==> src/rtl/level_banner_pkg.sv <==
// Shared types, glyph codes and helpers for the "LEVEL nn" banner overlay.
package level_banner_pkg;

  localparam int unsigned GLYPH_W = 5;
  localparam int unsigned GLYPH_H = 7;

  localparam logic [5:0] GLY_L = 6'd21;
  localparam logic [5:0] GLY_E = 6'd14;
  localparam logic [5:0] GLY_V = 6'd31;

  typedef logic [3:0] bcd_t;

  typedef enum logic [1:0] {
    StIdle,
    StConvert,
    StShow
  } state_t;

  // 10^n, used for the BCD saturation threshold.
  function automatic longint unsigned pow10(input int unsigned n);
    longint unsigned r;
    r = 1;
    for (int unsigned i = 0; i < n; i++) r = r * 10;
    return r;
  endfunction

  // Glyph code of title cell k in "LEVEL".
  function automatic logic [5:0] title_code(input int unsigned k);
    logic [5:0] c;
    unique case (k)
      0, 4:    c = GLY_L;
      1, 3:    c = GLY_E;
      default: c = GLY_V;
    endcase
    return c;
  endfunction

endpackage

==> src/rtl/level_bcd_conv.sv <==
// Sequential double-dabble binary-to-BCD converter, one shift per cycle.
// done_o pulses in the cycle of the final shift; bcd_o is valid alongside it.
module level_bcd_conv
  import level_banner_pkg::*;
#(
  parameter int unsigned LEVEL_W    = 8,
  parameter int unsigned NUM_DIGITS = 2
) (
  input  logic                    clk_i,
  input  logic                    rst_i,
  input  logic                    start_i,
  input  logic [LEVEL_W-1:0]      bin_i,
  output logic                    done_o,
  output logic [4*NUM_DIGITS-1:0] bcd_o
);

  localparam int unsigned     BcdW  = 4 * NUM_DIGITS;
  localparam int unsigned     CntW  = $clog2(LEVEL_W) + 1;
  localparam longint unsigned Limit = pow10(NUM_DIGITS);

  logic                busy_q;
  logic [CntW-1:0]     cnt_q;
  logic [LEVEL_W-1:0]  bin_q;
  logic [LEVEL_W-1:0]  sh_q;
  logic [BcdW-1:0]     bcd_q;
  logic [BcdW-1:0]     adj;
  logic [BcdW-1:0]     bcd_step;
  logic [LEVEL_W-1:0]  sh_step;
  logic                sat;

  // One add-3/shift step, plus saturation of the final result.
  always_comb begin
    adj = bcd_q;
    for (int unsigned d = 0; d < NUM_DIGITS; d++) begin
      if (adj[4*d +: 4] >= 4'd5) adj[4*d +: 4] = adj[4*d +: 4] + 4'd3;
    end
    {bcd_step, sh_step} = {adj, sh_q} << 1;
    sat    = 64'(bin_q) >= Limit;
    done_o = busy_q && (cnt_q == CntW'(LEVEL_W - 1));
    bcd_o  = sat ? {NUM_DIGITS{4'd9}} : bcd_step;
  end

  // Conversion state: load on start, then shift LEVEL_W times.
  always_ff @(posedge clk_i) begin
    if (rst_i) begin
      busy_q <= 1'b0;
      cnt_q  <= '0;
      bin_q  <= '0;
      sh_q   <= '0;
      bcd_q  <= '0;
    end else if (!busy_q) begin
      if (start_i) begin
        busy_q <= 1'b1;
        cnt_q  <= '0;
        bin_q  <= bin_i;
        sh_q   <= bin_i;
        bcd_q  <= '0;
      end
    end else begin
      bcd_q <= bcd_step;
      sh_q  <= sh_step;
      cnt_q <= cnt_q + 1'b1;
      if (done_o) busy_q <= 1'b0;
    end
  end

endmodule

==> src/rtl/level_banner_pixel.sv <==
// "LEVEL nn" overlay: banner FSM, frame counter with blinking number,
// region decode and a fixed 3-cycle glyph-ROM lookup pipeline.
module level_banner_pixel
  import level_banner_pkg::*;
#(
  parameter int unsigned LEVEL_W     = 8,
  parameter int unsigned NUM_DIGITS  = 2,
  parameter int unsigned SCALE_SHIFT = 4,
  parameter int unsigned TITLE_X     = 120,
  parameter int unsigned TITLE_Y     = 28,
  parameter int unsigned NUM_X       = 240,
  parameter int unsigned NUM_Y       = 160,
  parameter int unsigned SHOW_FRAMES = 120,
  parameter int unsigned BLINK_SHIFT = 4
) (
  input  logic               clk_i,
  input  logic               rst_i,
  input  logic               level_load_i,
  input  logic [LEVEL_W-1:0] level_i,
  input  logic               frame_start_i,
  input  logic [9:0]         h_cnt_i,
  input  logic [9:0]         v_cnt_i,
  output logic [5:0]         glyph_addr_o,
  output logic [2:0]         glyph_col_o,
  output logic [2:0]         glyph_row_o,
  input  logic [11:0]        glyph_pixel_i,
  output logic [11:0]        pixel_out_o,
  output logic               valid_o,
  output logic               busy_o,
  output logic               active_o
);

  localparam int unsigned CellW = GLYPH_W << SCALE_SHIFT;
  localparam int unsigned CellH = GLYPH_H << SCALE_SHIFT;
  // Wide enough for SHOW_FRAMES-1 and for the blink bit.
  localparam int unsigned FcW   = ($clog2(SHOW_FRAMES) > BLINK_SHIFT) ?
                                  $clog2(SHOW_FRAMES) : BLINK_SHIFT + 1;

  state_t                  state_q, state_d;
  logic [FcW-1:0]          frame_cnt_q, frame_cnt_d;
  logic [4*NUM_DIGITS-1:0] digits_q;
  logic                    conv_start;
  logic                    conv_done;
  logic [4*NUM_DIGITS-1:0] conv_bcd;

  level_bcd_conv #(
    .LEVEL_W   (LEVEL_W),
    .NUM_DIGITS(NUM_DIGITS)
  ) u_bcd (
    .clk_i  (clk_i),
    .rst_i  (rst_i),
    .start_i(conv_start),
    .bin_i  (level_i),
    .done_o (conv_done),
    .bcd_o  (conv_bcd)
  );

  // Banner FSM next state; a load in SHOW beats the final frame_start.
  always_comb begin
    state_d     = state_q;
    frame_cnt_d = frame_cnt_q;
    conv_start  = 1'b0;
    unique case (state_q)
      StIdle: begin
        if (level_load_i) begin
          conv_start = 1'b1;
          state_d    = StConvert;
        end
      end
      StConvert: begin
        if (conv_done) begin
          state_d     = StShow;
          frame_cnt_d = '0;
        end
      end
      StShow: begin
        if (level_load_i) begin
          conv_start = 1'b1;
          state_d    = StConvert;
        end else if (frame_start_i) begin
          if (frame_cnt_q == FcW'(SHOW_FRAMES - 1)) state_d = StIdle;
          else frame_cnt_d = frame_cnt_q + 1'b1;
        end
      end
      default: state_d = StIdle;
    endcase
  end

  // FSM state, frame counter and committed digits.
  always_ff @(posedge clk_i) begin
    if (rst_i) begin
      state_q     <= StIdle;
      frame_cnt_q <= '0;
      digits_q    <= '0;
    end else begin
      state_q     <= state_d;
      frame_cnt_q <= frame_cnt_d;
      if (conv_done) digits_q <= conv_bcd;
    end
  end

  assign busy_o   = (state_q == StConvert);
  assign active_o = (state_q == StShow);

  int unsigned hx, vy, cx;
  logic        dec_hit, dec_title;
  logic [5:0]  dec_addr;
  logic [2:0]  dec_col, dec_row;

  // Region decode; title is evaluated last so it wins on overlap.
  always_comb begin
    hx        = {22'd0, h_cnt_i};
    vy        = {22'd0, v_cnt_i};
    cx        = 0;
    dec_hit   = 1'b0;
    dec_title = 1'b0;
    dec_addr  = '0;
    dec_col   = '0;
    dec_row   = '0;
    for (int unsigned d = 0; d < NUM_DIGITS; d++) begin
      cx = NUM_X + d * CellW;
      if (hx >= cx && hx < cx + CellW && vy >= NUM_Y && vy < NUM_Y + CellH) begin
        dec_hit  = 1'b1;
        dec_addr = {2'b00, digits_q[4*(NUM_DIGITS-1-d) +: 4]};
        dec_col  = 3'((hx - cx) >> SCALE_SHIFT);
        dec_row  = 3'((vy - NUM_Y) >> SCALE_SHIFT);
      end
    end
    for (int unsigned k = 0; k < 5; k++) begin
      cx = TITLE_X + k * CellW;
      if (hx >= cx && hx < cx + CellW && vy >= TITLE_Y && vy < TITLE_Y + CellH) begin
        dec_hit   = 1'b1;
        dec_title = 1'b1;
        dec_addr  = title_code(k);
        dec_col   = 3'((hx - cx) >> SCALE_SHIFT);
        dec_row   = 3'((vy - TITLE_Y) >> SCALE_SHIFT);
      end
    end
  end

  logic        hit1_q, show1_q, hit2_q, show2_q;
  logic [5:0]  addr_q;
  logic [2:0]  col_q, row_q;
  logic        valid_q;
  logic [11:0] pixel_q;

  // Lookup pipeline: address stage, ROM-wait stage, output stage.
  always_ff @(posedge clk_i) begin
    if (rst_i) begin
      addr_q  <= '0;
      col_q   <= '0;
      row_q   <= '0;
      hit1_q  <= 1'b0;
      show1_q <= 1'b0;
      hit2_q  <= 1'b0;
      show2_q <= 1'b0;
      valid_q <= 1'b0;
      pixel_q <= '0;
    end else begin
      addr_q  <= dec_addr;
      col_q   <= dec_col;
      row_q   <= dec_row;
      hit1_q  <= dec_hit & (state_q == StShow);
      show1_q <= dec_title | ~frame_cnt_q[BLINK_SHIFT];
      hit2_q  <= hit1_q;
      show2_q <= show1_q;
      valid_q <= hit2_q & show2_q;
      pixel_q <= (hit2_q & show2_q) ? glyph_pixel_i : 12'd0;
    end
  end

  assign glyph_addr_o = addr_q;
  assign glyph_col_o  = col_q;
  assign glyph_row_o  = row_q;
  assign valid_o      = valid_q;
  assign pixel_out_o  = pixel_q;

endmodule

==> config.mk <==
export PLATFORM = asap7
export DESIGN_NAME = level_banner_pixel
export DESIGN_NICKNAME = d
export VERILOG_FILES = /design/src/rtl/level_banner_pkg.sv /design/src/rtl/level_bcd_conv.sv /design/src/rtl/level_banner_pixel.sv
export SDC_FILE = /design/constraint.sdc
export NUM_CORES = 1
export LEC_CHECK = 0
export BUFFER_PORTS_ARGS = -buffer_cell BUFx4_ASAP7_75t_R
export CAP_MARGIN = 20
export CORE_MARGIN = 1.5
export CORE_UTILIZATION = 50
export CORNER = WC
export CTS_BUF_LIST = BUFx8_ASAP7_75t_R
export DETAILED_ROUTE_END_ITERATION = 7
export GPL_TIMING_DRIVEN = 0
export PLACE_DENSITY = 0.8
export RECOVER_POWER = 50
export SLEW_MARGIN = 20
export SYNTH_ARGS = -nofsm -noshare
export SYNTH_HDL_FRONTEND = slang
export SYNTH_HIERARCHICAL = 1
export SYNTH_MINIMUM_KEEP_SIZE = 0
export SYNTH_SLANG_ARGS = --single-unit
==> constraint.sdc <==
# times in ps, capacitances in fF
create_clock -name clk_i -period 660 [get_ports clk_i]
set_clock_uncertainty 5 [all_clocks]
set_input_delay 33 -clock clk_i [delete_from_list [all_inputs] [get_ports clk_i]]
set_output_delay 33 -clock clk_i [all_outputs]
set_load 5 [all_outputs]
# Yosys cells after proc, flatten, opt, wreduce, memory -nomap -nowiden
# Index checks and enable logic that the tools add are counted.
[word_totals]
reg_bits = 75
input_bits = 44
output_inout_bits = 27
word_cells = 162
[classes]
add_sub_neg = 13
magnitude_cmp = 21
eq_ne = 11
muxes = 58
bitwise_logic = 6
reduce_logical = 33
[ops]
columns = ["op", "n"]
rows = [
  ["10-bit by 9-bit less-than comparator with 1-bit output (second input constant)", 6],
  ["3-bit two-way mux", 15],
  ["10-bit by 9-bit >= comparator with 1-bit output (second input constant)", 4],
  ["8-bit two-way mux", 5],
  ["7-bit subtractor (second input constant)", 5],
  ["10-bit by 8-bit >= comparator with 1-bit output (second input constant)", 3],
  ["5-bit two-way mux", 6],
  ["7-bit two-way mux", 4],
  ["1-bit logical AND", 22],
  ["10-bit by 8-bit less-than comparator with 1-bit output (second input constant)", 2],
  ["1-bit two-way mux", 17],
  ["4-bit two-way mux", 4],
  ["7-bit case mux with 2 select lines", 1],
  ["7-bit by 5-bit subtractor with 7-bit output (second input constant)", 2],
  ["7-bit by 6-bit subtractor with 7-bit output (second input constant)", 2],
  ["10-bit by 5-bit >= comparator with 1-bit output (second input constant)", 1],
  ["10-bit by 7-bit >= comparator with 1-bit output (second input constant)", 1],
  ["10-bit less-than comparator (second input constant)", 1],
  ["2-bit two-way mux", 5],
  ["4-bit by 3-bit >= comparator with 1-bit output (second input constant)", 2],
  ["8-bit by 7-bit >= comparator with 1-bit output (second input constant)", 1],
  ["2-bit inequality test (second input constant)", 4],
  ["2-bit OR reduction", 4],
  ["7-bit by 1-bit adder with 7-bit output (second input constant)", 1],
  ["20 further kinds", 24],
]

# Depth between registers and ports, before layout
# Gate-level depths: netlist of the first run.
[logic_depth]
ltp_word = 12
ltp_mapped = 8
ltp_nobuf = 7

# Modules after synthesis
# Netlist of the first run, hierarchy kept.
[by_module_without_submodules]
columns = ["module", "n_inst", "cells_per_inst", "area_per_inst_um2", "seq_area_each_um2"]
rows = [
  ["level_banner_pixel", 1, 293, 36.537, 13.122],
  ["level_bcd_conv", 1, 158, 21.228, 7.873],
]

# Worst setup path before layout of the first run
# Ideal clock, no wire load.
[synth_path]
path_kind = "register to register"
startpoint = "register u_bcd.busy_q"
endpoint = "register frame_cnt_q[6]"
t_arrival_ps = 450.4
t_required_ps = 626.9
slack_ps = 176.4
stages_incl_launch_ff = 9
n_path_buf = 1
period_less_slack_ps = 483.6
cell_sequence = "DFFHQNx1 OR4x1 NOR2x2 AND3x1 AO21x1 BUFx2 AND4x1 XNOR2x1 AND2x2"
[synth_between]
elab_chain_cells = 3
[synth_rtl]
columns = ["element", "line", "text"]
rows = [
  ["start, declared", "level_bcd_conv.sv:21", "logic busy_q;"],
  ["start signal, assigned", "level_bcd_conv.sv:46", "busy_q <= 1'b0;"],
  ["start signal, assigned", "level_bcd_conv.sv:53", "busy_q <= 1'b1;"],
  ["start signal, assigned", "level_bcd_conv.sv:63", "if (done_o) busy_q <= 1'b0;"],
  ["1-bit logical AND", "level_bcd_conv.sv:39", "done_o = busy_q && (cnt_q == CntW'(LEVEL_W - 1));"],
  ["net conv_done", "level_banner_pixel.sv:43", "logic conv_done;"],
  ["2-bit by 1-bit inequality test with 1-bit output (no line)", "n/a", ""],
  ["5-bit AND reduction (no line)", "n/a", ""],
  ["end signal, assigned", "level_banner_pixel.sv:97", "frame_cnt_q <= frame_cnt_d;"],
  ["end, declared", "level_banner_pixel.sv:40", "logic [FcW-1:0] frame_cnt_q, frame_cnt_d;"],
]
# The timed path passes the listed nets, and every way through them passes these cells.
# A chain may end at the register's enable or synchronous reset.

# Worst setup path after layout of the first run
# Ends and elaborated chain as after synthesis.

==> results of run 1 <==
## kinds of logic (layout without fill, tap and decap cells)
group           count (synthesis)  in the layout
flops                          72             72
simple gates                  157            157
buf+inv                        99            189
other cells                     1              1
compound gates                113            113
xor+xnor                        9              9
## through the flow
step | setup slack [ps] | std cells | total power (W) | instance area, um^2 | utilization
final | 154 | 619 | 0.000223 | 69.0 | 0.613
after global routing | 142 | 619 | 0.000228 | 69.0 | 0.613
after CTS | 156 | 619 | 0.000224 | 69.4 | 0.617
after detailed placement | 152 | 591 | 0.000146 | 66.4 | 0.589
after global placement | 155 | 591 | 0.000145 | 66.4 | 0.589
after floorplan | 176 | 451 | 0.000136 | 57.8 | -
## flip-flops by register name (all words and copies together) (netlist names), 2 cells and up
register	flops
glyph_row_o	3
pixel_out_o	12
frame_cnt_q	7
u_bcd/cnt_q	4
state_q	2
u_bcd/bcd_q	8
u_bcd/bin_q	6
glyph_col_o	3
digits_q	8
u_bcd/sh_q	8
glyph_addr_o	5
## final cells by class
cell class	instances	area share
multi-input combinational	279	0.434
sequential	72	0.304
timing repair buffer	74	0.104
buffer	41	0.0554
inverter	58	0.0368
tap	78	0.0330
clock buffer	10	0.0254
clock inverter	6	0.00613
tie	1	0.000634
## routing by layer
layer / vias up / wire length, um / track usage
M1: 1692 / - / -
M2: 2142 / 442 / 0.161
M3: 217 / 489 / 0.128
M4: 36 / 76 / 0.0208
M5: 0 / 37 / 0.0233
M6: 0 / 0 / 0
M7: - / 0 / 0
## critical path, stage by stage, from the launching register on
cell	delay, ps
DFFHQNx1	111
OR4x1	87
NOR2x2	31
AND3x1	54
AO21x1	30
BUFx2	44
AND4x1	58
XNOR2x1	34
AND2x2	32
## how the worst max path moves through the flow
stage | from | to | slack (ps) | depth (start not counted)
2_1_floorplan | u_bcd/busy_q | frame_cnt_q[6] | 176 | 8
3_3_place_gp | u_bcd/busy_q | frame_cnt_q[6] | 155 | 8
3_5_place_dp | u_bcd/busy_q | frame_cnt_q[6] | 152 | 8
4_1_cts | u_bcd/busy_q | frame_cnt_q[6] | 156 | 8
5_1_grt | u_bcd/busy_q | frame_cnt_q[6] | 142 | 8
6_report | u_bcd/busy_q | frame_cnt_q[6] | 154 | 8
## where the power goes
part            total, W  switching (W)  internal (W)  leakage [nW]
registers       0.000108     0.00000209      0.000105           186
logic          0.0000350      0.0000163     0.0000180           753
clock network  0.0000800      0.0000371     0.0000428          39.0
## timing repair
| item | CTS | global route |
|---|---|---|
| setup buffers | 0 | 0 |
| hold buffers | 12 | 0 |
| endpoints found under the hold margin | 12 | 0 |
## cell usage in the layout, fill, tap and decap left out, drive strengths merged, types with 2 or more instances in the layout
cell type,synthesis,routed
DFFHQN,72,72
AO33,4,4
OR2,5,5
NOR3,5,5
OR4,4,4
XNOR2,9,9
AO221,5,5
OAI22,4,4
INV,58,64
NOR2,20,20
AOI21,9,9
AND5,2,2
AND3,21,21
AO32,2,2
BUF,41,125
AND2,34,34
OR5,4,4
NAND2,33,33
AO22,2,2
NAND3,3,3
OA211,29,29
OAI21,5,5
AND4,5,5
AO21,17,17
OR3,21,21
AOI211,8,8
OA21,24,24
==> results_dict.tcl, run 1 <==
set metrics [dict create \
    syn_inst 451 \
    grt.total_usage 0.0681 \
    seq_area_um2 21.0 \
    critPathKind "register to register" \
    rr_endpoint "frame_cnt_q[6]" \
    ff2ff_path_depth 8 \
    dieHeight_um 13.7 \
    async_flop_share 0 \
    finalMaxSlewViolations 0 \
    cts_sinks 72 \
    synth_top_area_share 0.363 \
    drive_gt1_frac 0.447 \
    tns_ps 0 \
    syn_area_per_cell_um2 0.128 \
    dieArea_um2 189 \
    drv_cap 0 \
    dp_hpwl_um 816 \
    critPathCaptureType "register" \
    yosysWarnings 33 \
    htree_levels 3 \
    syn-num-nets 495 \
    hold_depth 3 \
    portBuffers 62 \
    cts_buffer_depth 2 \
    syn_area_um2 57.8 \
    arrival_ps 559 \
    detail_route.iter0.violations 104 \
    slew_headroom 0.623 \
    worst_slew_pin_slew_ps 121 \
    clk_pin_slew_ps 22 \
    worstHoldPathType "primary input to register" \
    required_ps 713 \
    power.density_mw_per_mm2 3230 \
    drtAntennaViolNets 0 \
    via_per_inst 6.60 \
    layout.nets 580 \
    cts_resized 0 \
    firstDrtPassIters 4 \
    vias 4087 \
    ir_drop_uv 2140 \
    die_w_um 13.7 \
    yosysMostFrequentCell "DFFHQNx1" \
    worst-r2r-setup-slack_ps 154 \
    multi_input_area_um2 30.0 \
    setup_viol 0 \
    crit_path_start_kind "register" \
    synth_area_leaders "DFFHQNx1, OA211x2, AND2x2, NAND2x1, INVx1" \
    synth_ff_type "DFFHQNx1" \
    start_util 0.513 \
    min_period_ps 506 \
    syn_to_final_growth_pct 19.5 \
    hold_ws_ps 20.3 \
    fillCellCount 578 \
    cts_tree "built" \
    yosys.area_share.simple 0.258 \
    clock_latency_ps 75 \
    finalCritPeriodShare 0.767 \
    hold_viol_final 0 \
    hp-start "level_i[0]" \
    rsz0062_at_grt "no" \
    yosys_register_bits 72 \
    core_area_um2 113 \
    grt_max_degree 13 \
    routabilityCongestion 0.557 \
    overflow 0 \
    grt_pass1_wl_mm 1.75 \
    synth_comb_area_leader "simple AND/OR/NAND/NOR gates" \
    rows 39 \
    power.leakage_nw 978 \
    status "finished, final reports clean" \
    ys_types 44 \
    cts-root-buf "BUFx8" \
    grt_pass1_vias 3821 \
    pin_count 71 \
    path_max_fanout 8 \
    synth_adder_area_share 0 \
    avgRoutedWirePerCell_um 1.69 \
    ys_seq_area_frac 0.363 \
    yosys.area.top_type "DFFHQNx1" \
    fmax_mhz 1980 \
    synth_compound_area_frac 0.234 \
    synth-xor-area-share 0.0257 \
    holdPathEnd "u_bcd/sh_q[0]" \
    cts_buffers 9 \
    drc_errors 0 \
    crit-reg2reg-launch "u_bcd/busy_q" \
    antenna-diode-count 0 \
    finalWirelength_mm 1.05 \
    ys_top_cells_by_count "DFFHQNx1, INVx1, AND2x2, NAND2x1, OA211x2" \
]
(Power assumes the default switching activity.)
==> inputs of run 2 (changes only) <==
--- a/config.mk
+++ b/config.mk
@@ -5,6 +5,7 @@
 export SDC_FILE = /design/constraint.sdc
 export NUM_CORES = 1
 export LEC_CHECK = 0
+export ABC_AREA = 1
 export BUFFER_PORTS_ARGS = -buffer_cell BUFx4_ASAP7_75t_R
 export CAP_MARGIN = 20
 export CORE_MARGIN = 1.5
@@ -13,7 +14,7 @@
 export CTS_BUF_LIST = BUFx8_ASAP7_75t_R
 export DETAILED_ROUTE_END_ITERATION = 7
 export GPL_TIMING_DRIVEN = 0
-export PLACE_DENSITY = 0.8
+export PLACE_DENSITY = 0.83
 export RECOVER_POWER = 50
 export SLEW_MARGIN = 20
 export SYNTH_ARGS = -nofsm -noshare
==> constraint.sdc (replaced) <==
# times in ps, capacitances in fF
create_clock -name clk_i -period 437 [get_ports clk_i]
set_clock_uncertainty 5 [all_clocks]
set_input_delay 21.85 -clock clk_i [delete_from_list [all_inputs] [get_ports clk_i]]
set_output_delay 21.85 -clock clk_i [all_outputs]
set_load 5 [all_outputs]
==> run 2 against run 1 <==
Flip-flop and latch count did not move; combinational power rose by 74%; wire length fell by 2.5%; global-route usage fell by 0.26 points; sequential power rose by 50%; via count fell by 0.54%; synthesized cell count rose by 8.0%; sequential share of layout area fell by 2.0 points; fmax rose by 21%; final area rose by 6.9%; critical endpoint is now frame_cnt_q[2]; die area rose by 4.1%; worst setup slack got worse by 140 ps.
==> results_dict.tcl, run 2 <==
set metrics [dict create \
    status "finished, final reports clean" \
    grt_max_degree 13 \
    ys_seq_area_frac 0.345 \
    htree_levels 3 \
    drive_gt1_frac 0.403 \
    vias 4065 \
    via_per_inst 6.02 \
    yosysMostFrequentCell "INVx1" \
    grt_use_m2 0.147 \
    critical_path.cell_chain "NOR2x2, NAND2x2, NOR2x2, NAND2x2, NAND2x1, AOI21x1, BUFx3, AOI21x1, AOI211x1" \
    antenna-diode-count 0 \
    firstDrtPassIters 3 \
    detail_route.iter0.violations 30 \
    slew_headroom 0.525 \
    finalMaxSlewViolations 0 \
    ys_types 33 \
    worstSetupStartpoint "frame_cnt_q[0]" \
    syn_area_um2 60.8 \
    drc_errors 0 \
    grt_pass1_vias 3974 \
    finalCritPeriodShare 0.957 \
    worst-r2r-setup-slack_ps 19 \
    die_w_um 14.0 \
    yosys_register_bits 72 \
    cts_sinks 72 \
    crit_path_start_kind "register" \
    power.density_mw_per_mm2 4740 \
    dieHeight_um 14.0 \
    path_delay_family "simple AND/OR/NAND/NOR gates" \
    avgRoutedWirePerCell_um 1.51 \
    core_area_um2 118 \
    slowest_stage "DFFHQNx1" \
    required_ps 485 \
    synth_area_leaders "DFFHQNx1, AOI21x1, OA21x2, NAND2x1, INVx1" \
    power.leakage_nw 1000 \
    arrival_ps 466 \
    ys_top_cells_by_count "INVx1, DFFHQNx1, AOI21x1, NAND2x1, OA21x2" \
    fillCellCount 613 \
    grt_pass1_wl_mm 1.74 \
    syn_inst 487 \
    cp.depth 9 \
    syn_area_per_cell_um2 0.125 \
    rows 40 \
    layout_commonest_cell "INVx1" \
    yosys.area.top_type "DFFHQNx1" \
    dp_hpwl_um 813 \
    finalWirelength_mm 1.02 \
    routabilityCongestion 0.558 \
    use_m3 0.132 \
    hp-start "v_cnt_i[5]" \
    synth_ff_type "DFFHQNx1" \
    start_util 0.513 \
    clk_pin_slew_ps 23 \
    largest_register_ffs 12 \
    ir_drop_uv 3910 \
    syn_to_final_growth_pct 21.4 \
    clock_latency_ps 75 \
    final_util 0.623 \
    cts_buffers 9 \
    portBuffers 58 \
    async_flop_share 0 \
    layout.nets 634 \
    cpPeakStageDelay_ps 105 \
    fmax_mhz 2390 \
    worstHoldPathType "primary input to register" \
    total_power_w 0.000349 \
    overflow 0 \
    rsz0062_at_grt "no" \
    multi_input_area_um2 33.5 \
    path_max_fanout 7 \
    hold_depth 4 \
    mostFrequentLayoutCells "INVx1, DFFHQNx1, BUFx4" \
    seq_area_um2 21.0 \
    min_period_ps 418 \
    worst_slew_pin_slew_ps 152 \
    critPathCaptureType "register" \
    drtAntennaViolNets 0 \
    top_usage_layer "M2" \
    cts-root-buf "BUFx8" \
    cts_tree "built" \
    dieArea_um2 197 \
    critPathKind "register to register" \
    grt.total_usage 0.0656 \
    grt_use_m4 0.0207 \
    synth_top_area_share 0.345 \
    cts_buffer_depth 2 \
    crit-reg2reg-launch "frame_cnt_q[0]" \
    hold_viol_final 0 \
    setup_viol 0 \
    rr_endpoint "frame_cnt_q[2]" \
    ff2ff_path_depth 9 \
    syn-num-nets 531 \
    drv_cap 0 \
    yosysWarnings 33 \
    critical_path.endpoint "frame_cnt_q[2]" \
    pin_count 71 \
    crit_buf_inv 1 \
]
==> run 2: changes by cell type after synthesis, moves of 13 or more <==
cell     before  now
OA211x2      29    2
OAI21x1       5   25
AOI21x1       9   49
INVx1        58   74
OA21x2       24   37
AND3x1       21    5
==> run 2: cell type report <==
type,count,area share
buffer,23,0.0287
clock buffer,11,0.0261
clock inverter,5,0.00514
inverter,87,0.0543
multi-input combinational,303,0.454
sequential,72,0.285
tap,80,0.0316
tie,1,0.000593
timing repair buffer,93,0.115
==> run 2: tightest hold or removal path: stages <==
cell and delay [ps]:
BUFx4f 26, NOR2x2 20, OAI21x1 20, AOI21x1 14
==> run 2: power breakdown <==
part | switching, W | leakage (nW) | internal [W]
clock network | 0.0000561 | 42.0 | 0.0000704
registers | 0.00000237 | 186 | 0.000159
logic | 0.0000337 | 776 | 0.0000266
total | 0.0000921 | 1000 | 0.000256
==> run 2: cell families after synthesis <==
logic type             after synthesis  share of synthesized area
XOR/XNOR                            13                     0.0348
AO/OA/AOI/OAI                      135                      0.255
AND/OR/NAND/NOR                    155                      0.262
flip-flops                          72                      0.345
buffers and inverters              111                      0.102
other                                1                   0.000720
==> run 2: metal layers <==
layer | up-vias | routed length [um]
M4 | 29 | 67
M3 | 131 | 494
M5 | 0 | 28
M6 | 0 | 0
M7 | - | 0
M1 | 1743 | -
M2 | 2162 | 429
==> run 2: what timing repair did <==
item | in CTS | in global routing
endpoints found under the setup margin | 7 | 4
hold buffers | 23 | 0
setup buffers | 9 | 3
endpoints found under the hold margin | 28 | 0
gates resized for setup | 0 | 2
==> run 2: worst min-delay path by stage <==
stage          slack (ps)             end
3_3_place_gp           60      state_q[1]
6_report                4  glyph_row_o[2]
4_1_cts                 3  glyph_row_o[2]
2_1_floorplan          28  pixel_out_o[0]
3_5_place_dp           60      state_q[1]
5_1_grt                 4  glyph_row_o[2]
==> run 2: per-stage QoR <==
| step | TNS (ps) | area [um^2] | hold WS, ps | setup WS, ps | cells |
|---|---|---|---|---|---|
| 3_5_place_dp | -471 | 69.2 | 59.7 | -86.2 | 625 |
| 5_1_grt | 0 | 73.8 | 3.70 | 0.502 | 675 |
| 2_1_floorplan | -246 | 60.9 | 27.8 | -52.2 | 487 |
| 6_report | 0 | 73.8 | 4.25 | 18.9 | 675 |
| 4_1_cts | 0 | 73.7 | 2.60 | 9.13 | 672 |
| 3_3_place_gp | -409 | 69.2 | 59.9 | -77.3 | 625 |
==> inputs of run 3 (changes only) <==
--- a/config.mk
+++ b/config.mk
@@ -8,6 +8,7 @@
 export ABC_AREA = 1
 export BUFFER_PORTS_ARGS = -buffer_cell BUFx4_ASAP7_75t_R
 export CAP_MARGIN = 20
+export CORE_ASPECT_RATIO = 0.7
 export CORE_MARGIN = 1.5
 export CORE_UTILIZATION = 50
 export CORNER = WC
==> run 3 against run 2 <==
Sequential power is essentially flat; largest power group unchanged; wire length grew 5.7%; register-to-register slack barely moved; non-clock buffer count increased by 1; first-iteration DRC count grew 43%; die area grew 0.55%; via count rose by 2.6%; final area fell by 0.79%.
==> results_dict.tcl, run 3 (synthesis results as in run 2) <==
set metrics [dict create \
    status "finished, final reports clean" \
    finalWirelength_mm 1.08 \
    slew_headroom 0.498 \
    rows 33 \
    clk_pin_slew_ps 24 \
    worst_slew_pin_slew_ps 161 \
    path_max_fanout 8 \
    firstDrtPassIters 3 \
    hold_depth 4 \
    layout_commonest_cell "INVx1" \
    layout.nets 635 \
    finalMaxSlewViolations 0 \
    worst-r2r-setup-slack_ps 19 \
    cts_sinks 72 \
    die_w_um 16.2 \
    core_area_um2 117 \
    drc_errors 0 \
    crit-reg2reg-launch "frame_cnt_q[0]" \
    drtAntennaViolNets 0 \
    vias 4170 \
    drive_gt1_frac 0.403 \
    grt_pass1_vias 3937 \
    dp_hpwl_um 870 \
    cts_tree "built" \
    placed_cell_area_um2 68.8 \
    start_util 0.520 \
    antenna-diode-count 0 \
    hold_viol_final 0 \
    hp-start "v_cnt_i[5]" \
    portBuffers 58 \
    power.density_mw_per_mm2 4620 \
    multi_input_area_um2 33.5 \
    grt.total_usage 0.0683 \
    cts_buffer_depth 2 \
    overflow 0 \
    min_period_ps 418 \
    rsz0062_at_grt "no" \
    largest_register_ffs 12 \
    finalCritPeriodShare 0.956 \
    total_power_w 0.000338 \
    critPathKind "register to register" \
    avgRoutedWirePerCell_um 1.63 \
    grt_max_degree 13 \
    holdPathEnd "glyph_row_o[2]" \
    rr_endpoint "frame_cnt_q[0]" \
    mostFrequentLayoutCells "INVx1, DFFHQNx1, BUFx4" \
    via_per_inst 6.30 \
    ff2ff_path_depth 9 \
    setup_viol 0 \
    required_ps 491 \
    crit_path_start_kind "register" \
    power.leakage_nw 1000 \
    worstHoldPathType "primary input to register" \
    cts_buffers 9 \
    fillCellCount 587 \
    fmax_mhz 2390 \
    critPathCaptureType "register" \
    design_area_um2 73.2 \
    grt_pass1_wl_mm 1.81 \
    syn_to_final_growth_pct 20.4 \
    drv_cap 0 \
    htree_levels 3 \
    final_util 0.626 \
    ir_drop_uv 1500 \
    arrival_ps 472 \
    pin_count 71 \
    detail_route.iter0.violations 43 \
    clock_latency_ps 75 \
    dieHeight_um 12.2 \
    dieArea_um2 198 \
    routabilityCongestion 0.537 \
    cts-root-buf "BUFx8" \
    tns_ps 0 \
    seq_area_um2 21.0 \
]
[run 3: area by class of cell]
class                           instances  share of cell area
Timing Repair Buffer                   94               0.117
Sequential cell                        72               0.287
Clock inverter                          7             0.00657
Clock buffer                            9              0.0215
Tie cell                                1            0.000597
Inverter                               87              0.0548
Buffer                                 23              0.0289
Tap cell                               66              0.0263
Multi-Input combinational cell        303               0.457
[run 3: through the flow]
step | setup slack [ps] | std cells | hold WS [ps]
final | 19.0 | 662 | 3.67
after global routing | 4.03 | 662 | 3.06
after CTS | 8.84 | 658 | 2.34
after detailed placement | -83.3 | 611 | 57.9
after global placement | -79.7 | 611 | 57.4
after floorplan | -52.2 | 487 | 27.8
[run 3: repair_timing]
item | 4_1_cts | 5_1_grt
setup buffers | 9 | 4
endpoints found under the hold margin | 28 | 0
endpoints found under the setup margin | 7 | 5
gates resized for setup | 1 | 2
hold buffers | 23 | 0
[run 3: power breakdown]
group / internal, W / leakage (nW) / switching (W)
sequential: 0.000159 / 186 / 0.00000243
clock: 0.0000592 / 36.4 / 0.0000556
combinational: 0.0000267 / 778 / 0.0000341
[run 3: routing by layer]
metal | track usage | up-vias | routed length (um)
M1 | - | 1745 | -
M2 | 0.169 | 2193 | 467
M3 | 0.123 | 192 | 485
M4 | 0.0211 | 40 | 80
M5 | 0.0215 | 0 | 44
M6 | 0 | 0 | 0
M7 | 0 | - | 0
[run 3: worst max-delay path by stage]
| stage | endpoint | cells after the start | from | slack (ps) |
|---|---|---|---|---|
| 2_1_floorplan | frame_cnt_q[1] | 10 | u_bcd/busy_q | -52 |
| 3_3_place_gp | frame_cnt_q[1] | 10 | u_bcd/busy_q | -80 |
| 3_5_place_dp | frame_cnt_q[0] | 10 | u_bcd/busy_q | -83 |
| 4_1_cts | frame_cnt_q[0] | 9 | u_bcd/busy_q | 9 |
| 5_1_grt | frame_cnt_q[2] | 9 | frame_cnt_q[0] | 4 |
| 6_report | frame_cnt_q[0] | 9 | frame_cnt_q[0] | 19 |
[run 3: critical path, cell delays in order (launching register included)]
cell and delay [ps]:
DFFHQNx1 106, NOR2x2 41, NAND2x2 36, NOR2x2 27, NAND2x2 22, NAND2x1 16
AOI21x1 51, INVx2 34, OA21x2 46, NOR2x2 15
